## config.mk

```make
export PLATFORM = asap7
export DESIGN_NAME = mem_arbiter_flat
export DESIGN_NICKNAME = d
export VERILOG_FILES = /design/src/rtl/mem_arbiter_if.sv /design/src/rtl/mem_arbiter.sv /design/src/flat_wrapper.sv
export SDC_FILE = /design/constraint.sdc
export NUM_CORES = 1
export LEC_CHECK = 0
export ABC_AREA = 1
export BUFFER_PORTS_ARGS = -buffer_cell BUFx4_ASAP7_75t_R
export CORE_MARGIN = 1.2
export CORE_UTILIZATION = 31
export CORNER = TC
export DETAILED_ROUTE_END_ITERATION = 12
export PLACE_DENSITY = 0.54
export SYNTH_ARGS = -nofsm -noshare
export SYNTH_HDL_FRONTEND = slang
export SYNTH_SLANG_ARGS = --single-unit
export TNS_END_PERCENT = 20
```

## constraint.sdc

```tcl
# times in ps, capacitances in fF
create_clock -name clk -period 240 [get_ports clk]
set_input_delay 12 -clock clk [delete_from_list [all_inputs] [get_ports clk]]
set_output_delay 12 -clock clk [all_outputs]
set_load 5 [all_outputs]
```

## src/rtl/mem_arbiter_if.sv

```systemverilog
// Bundle of the fetch, load/store and memory-port signals around mem_arbiter.
// master is the arbiter's view (it masters the memory port); slave is everything around it.
interface mem_arbiter_if #(
  parameter int addr_width = 48
);
  logic                  i_req;
  logic [addr_width-1:0] i_addr;
  logic [31:0]           i_data;
  logic                  i_ready;

  logic                  d_req;
  logic                  d_we;
  logic [addr_width-1:0] d_addr;
  logic [63:0]           d_wdata;
  logic [63:0]           d_rdata;
  logic                  d_ready;

  logic                  m_req;
  logic                  m_we;
  logic [addr_width-1:0] m_addr;
  logic [63:0]           m_wdata;
  logic [63:0]           m_rdata;
  logic                  m_ready;

  modport master (
    input  i_req, i_addr, d_req, d_we, d_addr, d_wdata, m_rdata, m_ready,
    output i_data, i_ready, d_rdata, d_ready, m_req, m_we, m_addr, m_wdata
  );

  modport slave (
    output i_req, i_addr, d_req, d_we, d_addr, d_wdata, m_rdata, m_ready,
    input  i_data, i_ready, d_rdata, d_ready, m_req, m_we, m_addr, m_wdata
  );
endinterface

```

## src/rtl/mem_arbiter.sv

```systemverilog
// Single-port memory arbiter: fetch (I) and load/store (D) share one 64-bit port,
// one transaction in flight, D has priority with a streak limit so fetch is not starved.
//
// state  | meaning
// IDLE   | arbitrate between i_req and d_req
// BUSY_I | fetch on the memory port, waiting for m_ready
// BUSY_D | load/store on the memory port, waiting for m_ready
// DONE   | owner's ready pulse is high; return to IDLE
module mem_arbiter #(
  parameter int addr_width   = 48,
  parameter int max_d_streak = 4
) (
  input logic           clk,
  input logic           n_reset,
  mem_arbiter_if.master bus
);
  localparam int            sw         = $clog2(max_d_streak + 1);
  localparam logic [sw-1:0] streak_max = sw'(max_d_streak);

  typedef enum logic [1:0] {IDLE, BUSY_I, BUSY_D, DONE} state_t;

  state_t                state;
  logic [sw-1:0]         streak;
  logic                  m_req;
  logic                  m_we;
  logic [addr_width-1:0] m_addr;
  logic [63:0]           m_wdata;
  logic [31:0]           i_data;
  logic [63:0]           d_rdata;
  logic                  i_ready;
  logic                  d_ready;
  logic                  grant_d;
  logic                  grant_i;

  // D wins unless fetch is waiting and D has already used up its streak
  always_comb begin
    grant_d = bus.d_req && !(bus.i_req && (streak == streak_max));
    grant_i = bus.i_req && !grant_d;
  end

  always_ff @(posedge clk) begin
    if (!n_reset) begin
      state   <= IDLE;
      streak  <= '0;
      m_req   <= 1'b0;
      m_we    <= 1'b0;
      m_addr  <= '0;
      m_wdata <= '0;
      i_data  <= '0;
      d_rdata <= '0;
      i_ready <= 1'b0;
      d_ready <= 1'b0;
    end else begin
      i_ready <= 1'b0;
      d_ready <= 1'b0;
      case (state)
        IDLE: begin
          if (grant_d) begin
            m_addr  <= bus.d_addr;
            m_we    <= bus.d_we;
            m_wdata <= bus.d_wdata;
            m_req   <= 1'b1;
            state   <= BUSY_D;
            if (!bus.i_req)
              streak <= '0;
            else if (streak != streak_max)
              streak <= streak + 1'b1;
          end else if (grant_i) begin
            m_addr <= bus.i_addr;
            m_we   <= 1'b0;
            m_req  <= 1'b1;
            streak <= '0;
            state  <= BUSY_I;
          end
        end
        BUSY_I: begin
          if (bus.m_ready) begin
            m_req   <= 1'b0;
            // m_addr[2] is the registered i_addr[2], immune to the requester letting go
            i_data  <= m_addr[2] ? bus.m_rdata[63:32] : bus.m_rdata[31:0];
            i_ready <= 1'b1;
            state   <= DONE;
          end
        end
        BUSY_D: begin
          if (bus.m_ready) begin
            m_req <= 1'b0;
            if (!m_we)
              d_rdata <= bus.m_rdata;
            d_ready <= 1'b1;
            state   <= DONE;
          end
        end
        DONE:    state <= IDLE;
        default: state <= IDLE;
      endcase
    end
  end

  assign bus.m_req   = m_req;
  assign bus.m_we    = m_we;
  assign bus.m_addr  = m_addr;
  assign bus.m_wdata = m_wdata;
  assign bus.i_data  = i_data;
  assign bus.d_rdata = d_rdata;
  assign bus.i_ready = i_ready;
  assign bus.d_ready = d_ready;
endmodule

```

## src/flat_wrapper.sv

```systemverilog
// flat-port wrapper written by rule: the top's interface ports become plain ports
module mem_arbiter_flat 
#(
  parameter int addr_width   = 48,
  parameter int max_d_streak = 4
)
  (clk, n_reset, bus_i_req, bus_i_addr, bus_d_req, bus_d_we, bus_d_addr, bus_d_wdata, bus_m_rdata, bus_m_ready, bus_i_data, bus_i_ready, bus_d_rdata, bus_d_ready, bus_m_req, bus_m_we, bus_m_addr, bus_m_wdata);
  mem_arbiter_if #(.addr_width(addr_width)) bus_i ();
  input logic clk;
  input logic n_reset;
  input wire logic [$bits(bus_i.i_req)-1:0] bus_i_req;
  input wire logic [$bits(bus_i.i_addr)-1:0] bus_i_addr;
  input wire logic [$bits(bus_i.d_req)-1:0] bus_d_req;
  input wire logic [$bits(bus_i.d_we)-1:0] bus_d_we;
  input wire logic [$bits(bus_i.d_addr)-1:0] bus_d_addr;
  input wire logic [$bits(bus_i.d_wdata)-1:0] bus_d_wdata;
  input wire logic [$bits(bus_i.m_rdata)-1:0] bus_m_rdata;
  input wire logic [$bits(bus_i.m_ready)-1:0] bus_m_ready;
  output wire logic [$bits(bus_i.i_data)-1:0] bus_i_data;
  output wire logic [$bits(bus_i.i_ready)-1:0] bus_i_ready;
  output wire logic [$bits(bus_i.d_rdata)-1:0] bus_d_rdata;
  output wire logic [$bits(bus_i.d_ready)-1:0] bus_d_ready;
  output wire logic [$bits(bus_i.m_req)-1:0] bus_m_req;
  output wire logic [$bits(bus_i.m_we)-1:0] bus_m_we;
  output wire logic [$bits(bus_i.m_addr)-1:0] bus_m_addr;
  output wire logic [$bits(bus_i.m_wdata)-1:0] bus_m_wdata;
  assign bus_i.i_req = bus_i_req;
  assign bus_i.i_addr = bus_i_addr;
  assign bus_i.d_req = bus_d_req;
  assign bus_i.d_we = bus_d_we;
  assign bus_i.d_addr = bus_d_addr;
  assign bus_i.d_wdata = bus_d_wdata;
  assign bus_i.m_rdata = bus_m_rdata;
  assign bus_i.m_ready = bus_m_ready;
  assign bus_i_data = bus_i.i_data;
  assign bus_i_ready = bus_i.i_ready;
  assign bus_d_rdata = bus_i.d_rdata;
  assign bus_d_ready = bus_i.d_ready;
  assign bus_m_req = bus_i.m_req;
  assign bus_m_we = bus_i.m_we;
  assign bus_m_addr = bus_i.m_addr;
  assign bus_m_wdata = bus_i.m_wdata;
  mem_arbiter #(.addr_width(addr_width), .max_d_streak(max_d_streak)) u_core (.clk(clk), .n_reset(n_reset), .bus(bus_i));
endmodule
```

# Word level (Yosys, flattened, before mapping)

Cells that the tools add are included.

Multiplexer cells: 18
Reduce and logical (&&, ||, !) cells: 18
Add/subtract/negate cells: 1
Bitwise logic cells: 1
Eq/ne operators: 8

Operators by type and width:

| cell                                                            | count |
|---|---|
| 48-bit 2-to-1 mux                                               | 2 |
| 32-bit 2-to-1 mux                                               | 1 |
| 3-bit 2-to-1 mux                                                | 4 |
| 2-bit AND reduction                                             | 6 |
| 3-bit AND reduction                                             | 3 |
| 1-bit 2-to-1 mux                                                | 6 |
| 2-bit 2-to-1 mux                                                | 3 |
| 3-bit != test, second input constant                            | 2 |
| 2-bit case mux with 3 select lines                              | 1 |
| 2-bit == test, second input constant                            | 2 |
| 2-bit nonzero test                                              | 2 |
| 3-bit by 1-bit adder with 3-bit output, second input constant   | 1 |
| 3-bit == test, second input constant                            | 1 |
| 1-bit logical AND                                               | 3 |
| 3-bit by 1-bit != test with 1-bit output, second input constant | 1 |
| 2-bit by 1-bit == test with 1-bit output, second input constant | 1 |
| 1-bit logical NOT                                               | 2 |
| 2-bit logical NOT                                               | 1 |
| 2-bit by 1-bit != test with 1-bit output, second input constant | 1 |
| 1-bit case mux with 2 select lines                              | 1 |
| 2-bit OR reduction                                              | 1 |
| 1-bit inverter                                                  | 1 |

Input port bits: 230
Register bits: 217
Logic and storage cells: 56

# Longest topological paths before layout

Gate-level depths: netlist of run 1.

Depth after elaboration: 9
Depth in mapped cells: 8
Gate-level depth less buffers: 7

# Least setup slack after synthesis of run 1

OpenSTA, ideal clock, no wires.

Path type: flip-flop to flip-flop
Start: register u_core.state[0]
End: register u_core.d_rdata[13], in the netlist u_core.bus.d_rdata[13]
Data required time: 219.9 ps
Data arrival time: 228.5 ps
Cell stages (with the launch flop): 7
Path slack: -8.7 ps
Period minus slack after synthesis: 248.7 ps
Path buffers: 2
Library setup time: 20.1 ps
Cell sequence: DFFHQNx1 INVx2 NOR2x1 NAND2x1 BUFx3 BUFx2 OA211x2

Longest elaborated chain between the ends: 2

Ends and longest elaborated chain:

| element                              | RTL line          | RTL |
|---|---|---|
| from (decl)                          | mem_arbiter.sv:22 | `state_t state;` |
| from (signal assigned)               | mem_arbiter.sv:43 | `state <= IDLE;` |
| from (signal assigned)               | mem_arbiter.sv:63 | `state <= BUSY_D;` |
| from (signal assigned)               | mem_arbiter.sv:73 | `state <= BUSY_I;` |
| 2-bit == test                        | mem_arbiter.sv:56 | `case (state)` |
| 3-bit AND reduction (no source line) | n/a               |  |
| to (signal assigned)                 | mem_arbiter.sv:89 | `d_rdata <= bus.m_rdata;` |
| to (decl)                            | mem_arbiter.sv:29 | `logic [63:0] d_rdata;` |

No other way between the ends.
A chain may end at the register's enable or synchronous reset.

# Final worst setup path of run 1

Start: register u_core.streak[1]
End: register u_core.m_wdata[55], in the netlist u_core.bus.m_wdata[55]

Longest elaborated chain between the ends: 5

Ends and longest elaborated chain:

| element                              | RTL line          | RTL |
|---|---|---|
| from (decl)                          | mem_arbiter.sv:23 | `logic [sw-1:0] streak;` |
| from (signal assigned)               | mem_arbiter.sv:67 | `streak <= streak + 1'b1;` |
| 3-bit == test                        | mem_arbiter.sv:37 | `grant_d = bus.d_req && !(bus.i_req && (streak == streak_max));` |
| 1-bit logical AND                    | mem_arbiter.sv:37 |  |
| 1-bit logical NOT                    | mem_arbiter.sv:37 |  |
| 1-bit logical AND                    | mem_arbiter.sv:37 |  |
| 2-bit AND reduction (no source line) | n/a               |  |
| to (signal assigned)                 | mem_arbiter.sv:61 | `m_wdata <= bus.d_wdata;` |
| to (decl)                            | mem_arbiter.sv:27 | `logic [63:0] m_wdata;` |

No other way between the ends.

==> results of run 1 <==
[layout by cell type, fill, tap and decap left out, types with 3 or more instances in the layout]
master	netlist	final
AND3x1	66	66
BUFx12f	0	14
BUFx10	0	5
OAI21x1	7	7
OA21x2	288	288
BUFx8	0	3
BUFx16f	0	12
BUFx2	77	506
INVx1	220	219
BUFx24	0	3
NOR2x1	10	8
AND2x2	83	83
AOI21x1	5	5
AO21x1	82	82
BUFx3	11	20
NAND2x2	1	9
DFFHQNx1	217	217
BUFx6f	7	26
BUFx4f	1	4
OA211x2	64	64
INVx2	5	5
NAND2x1	75	67
BUFx4	0	440
[stage by stage]
| step | instances | util | hold slack [ps] | power (mW) |
|---|---|---|---|---|
| 2_1_floorplan | 1222 | - | 14.57 | 3.468 |
| 3_3_place_gp | 1781 | 0.4182 | 45.51 | 4.288 |
| 3_5_place_dp | 1781 | 0.4182 | 46.06 | 4.288 |
| 4_1_cts | 2170 | 0.4886 | -26.95 | 5.340 |
| 5_1_grt | 2323 | 0.5186 | 0.05183 | 5.633 |
| 6_report | 2323 | 0.5186 | 2.528 | 5.460 |
[final cells by class]
cell class / count / area [sq um] / share of cell area
Clock buffer: 24 / 6.153 / 0.02524
Inverter: 225 / 9.944 / 0.04079
Sequential cell: 217 / 63.28 / 0.2596
Timing Repair Buffer: 1011 / 92.38 / 0.3790
Clock inverter: 2 / 0.2187 / 0.0008972
Tap cell: 160 / 4.666 / 0.01914
Multi-Input combinational cell: 684 / 67.13 / 0.2754
[cells by family (layout without fill, tap and decap cells)]
logic type      count (synthesis)  count (layout)  synth area share
flops                         217             217            0.4292
simple gates                  235             235            0.1398
compound gates                447             447            0.3093
buf+inv                       321            1262            0.1195
xor+xnor                        2               2          0.002175
[path summary, 6_finish.rpt]
path	from	end	slack, ps	cells after the start
worst max-delay path	u_core.streak[1]$_SDFFE_PN0P_	u_core.bus.m_wdata[55]$_SDFFE_PN0P_	-1	5
worst min-delay path	bus_m_rdata[28]	u_core.bus.d_rdata[28]$_SDFFE_PN0P_	3	4
worst max register to register	u_core.streak[1]$_SDFFE_PN0P_	u_core.bus.m_wdata[55]$_SDFFE_PN0P_	-1	5
worst min register to register	u_core.bus.m_req$_SDFFE_PN0P_	u_core.bus.m_req$_SDFFE_PN0P_	64	3
[synthesized netlist by cell type (all sizes together)]
library cell,instances,share of area
XOR2,2,0.0022
AND2,83,0.049
NOR2,10,0.0059
OA21,288,0.20
AOI211,1,0.0012
AO21,82,0.049
BUF,96,0.052
NAND2,76,0.045
OAI21,7,0.0055
AND3,66,0.039
AOI21,5,0.0040
OA211,64,0.051
DFFHQN,217,0.43
INV,225,0.067
[critical path, stage by stage, from the launching register on]
cell and delay, ps:
DFFHQNx1 66, AND2x2 30, AOI21x1 18, BUFx12 37
AND3x1 36, OA21x2 22
[timing repair]
action,in CTS,in global routing
hold endpoints to repair,215,92
hold buffers,362,142
setup buffers,1,6
cloned,0,5
pin swaps,0,35
setup endpoints to repair,93,178
gates resized for setup,8,48
[registers in the layout (all words and copies together), names as in the netlist]
signal,cells
u_core.bus.m_we,1
u_core.bus.i_ready,1
u_core.state,2
u_core.streak,3
u_core.bus.m_addr,48
u_core.bus.i_data,32
u_core.bus.d_rdata,64
u_core.bus.m_wdata,64
u_core.bus.d_ready,1
u_core.bus.m_req,1
[power by group]
| group | internal, mW | total (mW) | switching, mW |
|---|---|---|---|
| Combinational | 1.42 | 2.81 | 1.39 |
| Sequential | 1.59 | 1.70 | 0.117 |
| Clock | 0.540 | 0.951 | 0.411 |
[per-layer routing]
metal	global-route usage	share of wire	up-vias
M1	-	-	5794
M2	0.2030	0.38	7458
M3	0.1687	0.44	863
M4	0.04748	0.12	247
M5	0.03648	0.060	0
M6	0	0	0
M7	0	0	-
==> flow_metrics.tcl, run 1 <==
set metrics [dict create \
    grt_max_degree 61 \
    report.final.slew_viol_count 0 \
    cts_buffer_depth 3 \
    yosys_warnings 1 \
    place_ws_ps -9.627 \
    wirelength_mm 4.838 \
    synth.avg_cell_area_sq_um 0.1207 \
    vias 14360 \
    dr_wl_m4_microns 557 \
    dpl_cell_area_sq_um 196.6 \
    cts_tree "built" \
    period_share 1.005 \
    die-height_microns 24.21 \
    cts_buffers 15 \
    initial_core_util 0.3137 \
    antenna_cells 0 \
    fin_skew_ps 7.615 \
    setup_tns_ps -3.471 \
    nNetsFinal 2384 \
    layout_min_cycle_time_ps 241.2 \
    vias_per_cell 6.183 \
    status "finished with violations" \
    crit_path_end_kind "flip-flop" \
    yosys_register_bits 217 \
    areaGrowthSynthToFinish_pct 65.32 \
    finalHoldViolCount 0 \
    gr-total-overflow 0 \
    syn_area_sq_um 147.4 \
    gp_congestion 0.5412 \
    ir_worst_vdd_mv 11.35 \
    clock_latency_ps 85 \
    grt.total_usage 0.09229 \
    syn_inst 1222 \
    yosysSeqAreaShare 0.4292 \
    wire_per_inst_microns 2.083 \
    critPathRequiredTime_ps 312 \
    min_path_type "in2reg" \
    synth_nets 1452 \
    p_leak_nw 259.8 \
    portBuffers 441 \
    power_density_mw_per_mm2 22400 \
    root_buffer "BUFx8" \
    clk_pin_slew_worst_paths_ps 16 \
    grt_pass1_wl_mm 7.041 \
    hpwl_mm 3.263 \
    ios 442 \
    startpoint_type "flip-flop" \
    rsz0062_at_grt "yes" \
    max-slew-margin-rel 0.6650 \
    htreeDepth 1 \
    core_sq_um 470.1 \
    die_x_microns 24.21 \
    ant_nets 0 \
    drive_gt1_frac 0.6893 \
    crit_arrival_ps 314 \
    nFillCells 2371 \
    cts_sinks 217 \
    grt_pass1_vias 13110 \
    tightest_slew_ps 107.2 \
    dr.pass1.iters 4 \
    fp.dieArea_sq_um 586.1 \
    path_max_fanout 54 \
    maxClockFrequency_mhz 4145 \
    drv_cap 0 \
    fin_area_sq_um 243.8 \
    drtIter0Drc 215 \
    rows 80 \
    dr_wl_m3_mm 2.145 \
    worst_slack_ps -1.226 \
    wl_m2_mm 1.842 \
    violations "setup timing" \
    worstSetupPathType "reg2reg" \
    route.detailed.drc 0 \
    synth_cell_types 19 \
    setup_viol 4 \
]
Note: power is estimated with default switching activity, not from simulation.
==> run 2: changes to the inputs <==
CORE_UTILIZATION = 46   (was 31)
PLACE_DENSITY = default   (was 0.54)
PLACE_DENSITY_LB_ADDON = 0.15   (was default)
==> flow_metrics.tcl, run 2 (synthesized netlist as in run 1, its figures left out) <==
set metrics [dict create \
    route.detailed.drc 0 \
    areaGrowthSynthToFinish_pct 72.59 \
    rows 65 \
    ant_nets 0 \
    root_buffer "BUFx4" \
    drtIter0Drc 278 \
    core_sq_um 312.7 \
    grt_max_degree 52 \
    period_share 1.035 \
    worstSetupPathType "reg2reg" \
    final_util 0.8137 \
    critPathRequiredTime_ps 324 \
    tightest_slew_ps 87.23 \
    portBuffers 441 \
    drv_cap 0 \
    startpoint_type "flip-flop" \
    dr_wl_m4_microns 782 \
    wl_m2_mm 1.725 \
    violations "setup timing" \
    crit_path_end_kind "flip-flop" \
    final_common_cell "BUFx2" \
    ir_worst_vdd_mv 6.795 \
    mostFrequentLayoutCells "BUFx2 (701), BUFx4 (444), OA21x2 (288), INVx1 (217), DFFHQNx1 (216)" \
    die-height_microns 20.30 \
    crit_arrival_ps 332 \
    cts_tree "built" \
    ios 442 \
    fin_skew_ps 7.399 \
    wire_per_inst_microns 2.326 \
    rsz0062_at_grt "yes" \
    htreeDepth 1 \
    grt_pass1_vias 13440 \
    drive_gt1_frac 0.7140 \
    worst_slack_ps -8.455 \
    cts_sinks 217 \
    grt_pass1_wl_mm 7.048 \
    place_ws_ps -7.050 \
    die_x_microns 20.30 \
    layout_min_cycle_time_ps 248.5 \
    wirelength_mm 5.800 \
    power_density_mw_per_mm2 21510 \
    fin_cells 2494 \
    vias_per_cell 6.619 \
    finalHoldViolCount 0 \
    min_path_type "in2reg" \
    dr.pass1.iters 4 \
    largestRegisters "u_core.bus.d_rdata: 64 flops, u_core.bus.m_wdata: 64 flops, u_core.bus.m_addr: 48 flops" \
    gr-total-overflow 0 \
    antenna_cells 0 \
    vias 16510 \
    dp_cells 1736 \
    max-slew-margin-rel 0.7274 \
    total_power_mw 5.475 \
    gp_congestion 0.5854 \
    p_leak_nw 267.6 \
    fp.dieArea_sq_um 412.2 \
    path_max_fanout 49 \
    initial_core_util 0.4715 \
    report.final.slew_viol_count 0 \
    maxClockFrequency_mhz 4025 \
    grt.total_usage 0.1313 \
    clock_latency_ps 99 \
    cts_buffer_depth 3 \
    hpwl_mm 2.971 \
    nNetsFinal 2577 \
    status "finished with violations" \
    dr_wl_m3_mm 2.868 \
    cts_buffers 27 \
    clk_pin_slew_worst_paths_ps 16 \
    setup_viol 22 \
]
[run 2: cell types whose count changed in the layout (fill, tap and decap cells not counted), sizes merged]
cell  previous run  this run
BUF           1035      1238
INV            227       225
[run 2: per-stage QoR]
stage / hold slack, ps / setup TNS (ps) / instance area [sq um]
finish: 4.355 / -120.3 / 254.5
global route: 0.5013 / -180.0 / 254.5
CTS: -39.97 / -15.84 / 227.8
detailed placement: 44.74 / -151.5 / 193.8
global placement: 44.87 / -39.73 / 193.8
floorplan: 14.57 / -69.99 / 147.6
[run 2: cell type report]
type	count	area, sq um
Clock buffer	46	6.721
Fill cell	1159	58.26
Inverter	225	9.973
Multi-Input combinational cell	684	66.72
Sequential cell	217	63.29
Tap cell	130	3.791
Timing Repair Buffer	1192	104.0
[run 2: worst paths after layout]
kind / from / end / slack [ps] / cells past startpoint
max reg2reg: u_core.state[0]$_SDFFE_PN0P_ / u_core.bus.m_addr[2]$_SDFFE_PN0P_ / -8 / 5
min: bus_i_req / u_core.state[0]$_SDFFE_PN0P_ / 4 / 8
max: u_core.state[0]$_SDFFE_PN0P_ / u_core.bus.m_addr[2]$_SDFFE_PN0P_ / -8 / 5
min reg2reg: u_core.bus.m_req$_SDFFE_PN0P_ / u_core.bus.m_req$_SDFFE_PN0P_ / 65 / 3
[run 2: metal layers]
metal / vias up / global-route usage
M4: 343 / 0.06127
M5: 2 / 0.05082
M1: 6188 / -
M7: - / 0
M6: 0 / 0
M2: 8462 / 0.2738
M3: 1512 / 0.2576
[run 2: what timing repair did]
item	CTS	global route
pin swaps	0	15
endpoints found under the hold margin	217	202
setup endpoints to repair	76	182
resized for setup	11	22
cloned	3	2
setup buffers	5	7
hold buffers	359	336
[run 2: worst max-delay path, stage by stage (launching register included)]
cell	delay [ps]
DFFHQNx2	69
NAND2x2	18
AOI21x1	26
BUFx10	35
OA21x2	40
OA21x2	22
[run 2: where the power goes]
part,internal (mW),leakage (nW),switching (mW),total [mW]
Combinational,1.40,210,1.44,2.84
Sequential,1.59,48.5,0.133,1.72
Clock,0.510,8.78,0.401,0.911
==> run 3: changes to the inputs <==
--- a/constraint.sdc
+++ b/constraint.sdc
@@ -4,2 +4,2 @@
 set_output_delay 12 -clock clk [all_outputs]
-set_load 5 [all_outputs]
+set_load 0.5 [all_outputs]
==> flow_metrics.tcl, run 3 (synthesized netlist as in run 1, its figures left out) <==
set metrics [dict create \
    max-slew-margin-rel 0.5909 \
    setup_tns_ps -142.5 \
    layout_min_cycle_time_ps 252.5 \
    gr-total-overflow 0 \
    fin_cells 2484 \
    fp.dieArea_sq_um 412.2 \
    die-height_microns 20.30 \
    violations "setup timing" \
    status "finished with violations" \
    route.detailed.drc 0 \
    vias_per_cell 6.535 \
    clock_power_share 0.180 \
    cts_buffers 27 \
    root_buffer "BUFx4" \
    clock_latency_ps 97 \
    dr.pass1.iters 4 \
    drive_gt1_frac 0.7116 \
    period_share 1.052 \
    grt_max_degree 83 \
    finalHoldViolCount 0 \
    min_path_type "in2reg" \
    setup_viol 36 \
    ios 442 \
    report.final.slew_viol_count 0 \
    drv_cap 0 \
    cp_cell_sequence "AND2x2 > AOI21x1 > BUFx10 > AND3x1 > OA21x2" \
    ant_nets 0 \
    switching_share 0.2990 \
    hpwl_mm 2.909 \
    initial_core_util 0.4715 \
    net-switching-power_mw 1.477 \
    multi_input_area_sq_um 66.72 \
    clk_pin_slew_worst_paths_ps 17 \
    seq_area_sq_um 63.28 \
    die_x_microns 20.30 \
    wire_per_inst_microns 2.255 \
    path_max_fanout 53 \
    final_common_cell "BUFx2" \
    crit_slowest_cell "DFFHQNx1" \
    drtIter0Drc 298 \
    rows 65 \
    tightest_slew_ps 130.9 \
    crit_arrival_ps 335 \
    p_seq_frac 0.348 \
    dp_cells 1737 \
    cts_tree "built" \
    grt_pass1_wl_mm 6.903 \
    htreeDepth 1 \
    critPathMaxStageDelay_ps 61 \
    largestRegisters "u_core.bus.d_rdata: 64 flops, u_core.bus.m_wdata: 64 flops, u_core.bus.m_addr: 48 flops" \
    place_ws_ps -9.601 \
    nFillCells 1163 \
    worst_slack_ps -12.50 \
    nNetsFinal 2568 \
    wirelength_mm 5.601 \
    grt_pass1_vias 13430 \
    rsz0062_at_grt "yes" \
    crit_path_end_kind "flip-flop" \
    total_power_mw 4.940 \
    ir_worst_vdd_mv 7.896 \
    cts_buffer_depth 3 \
    vias 16230 \
    power_density_mw_per_mm2 19520 \
    portBuffers 441 \
    worstSetupPathType "reg2reg" \
    gp_congestion 0.5916 \
    startpoint_type "flip-flop" \
    maxClockFrequency_mhz 3960 \
    fin_skew_ps 6.782 \
    cts_sinks 217 \
    p_comb_frac 0.473 \
    internal-power_mw 3.462 \
    antenna_cells 0 \
    grt.total_usage 0.1283 \
    core_sq_um 312.7 \
    critPathRequiredTime_ps 322 \
    mostFrequentLayoutCells "BUFx2 (698), BUFx4 (445), OA21x2 (288), INVx1 (218), DFFHQNx1 (217)" \
    p_leak_nw 264.9 \
    areaGrowthSynthToFinish_pct 71.59 \
]
-- run 3: worst paths after layout --
check	start	endpoint	slack, ps	cells after the start
max	u_core.streak[0]$_SDFFE_PN0P_	u_core.bus.m_wdata[1]$_SDFFE_PN0P_	-12	5
min	n_reset	u_core.bus.m_we$_SDFFE_PN0P_	2	4
max reg2reg	u_core.streak[0]$_SDFFE_PN0P_	u_core.bus.m_wdata[1]$_SDFFE_PN0P_	-12	5
min reg2reg	u_core.bus.m_req$_SDFFE_PN0P_	u_core.bus.m_req$_SDFFE_PN0P_	65	3
-- run 3: timing repair --
action / CTS / global route
gates resized for setup: 11 / 14
endpoints found under the hold margin: 217 / 209
gates cloned: 3 / 1
pin swaps: 1 / 13
setup buffers: 3 / 5
hold buffers: 358 / 332
setup endpoints to repair: 54 / 188
-- run 3: through the flow --
stage / util / hold WS (ps) / cell area (sq um)
after CTS: 0.7277 / -39.37 / 227.6
final: 0.8090 / 1.735 / 253.0
after global routing: 0.8090 / -1.641 / 253.0
after global placement: 0.6199 / 43.74 / 193.9
after detailed placement: 0.6199 / 44.11 / 193.9
after floorplan: - / 14.57 / 147.5
-- run 3: critical path: cells and delay by family, from the launching register on --
| family | cells | cell delay, ps |
|---|---|---|
| AOI/OAI and AO/OA | 2 | 49 |
| buffers and inverters | 1 | 39 |
| DFF | 1 | 61 |
| and+or+nand+nor | 2 | 69 |
-- run 3: final cells by class --
type                    count  share of cell area
clock inverters             1           0.0004034
multi-input cells         684              0.2637
inverters                 225             0.03936
well taps                 130             0.01498
repair buffers           1183              0.4062
clock buffers              44             0.02530
flip-flops and latches    217              0.2501
-- run 3: power by group through the flow --
stage	Sequential [mW]	Combinational [mW]	Clock (mW)
after floorplan	1.73	1.25	0
after global placement	1.74	1.99	0
after detailed placement	1.74	2.00	0
after CTS	1.70	2.14	0.884
after global routing	1.73	2.42	0.919
final	1.72	2.33	0.889
-- run 3: per-layer routing --
metal,global-route usage,share of wire,vias to the layer above,routed length [microns]
M7,0,0,-,0
M6,0,0,0,0
M5,0.05406,0.071,0,396
M4,0.06165,0.13,327,748
M3,0.2446,0.49,1435,2750
M2,0.2708,0.30,8301,1706
M1,-,-,6169,-
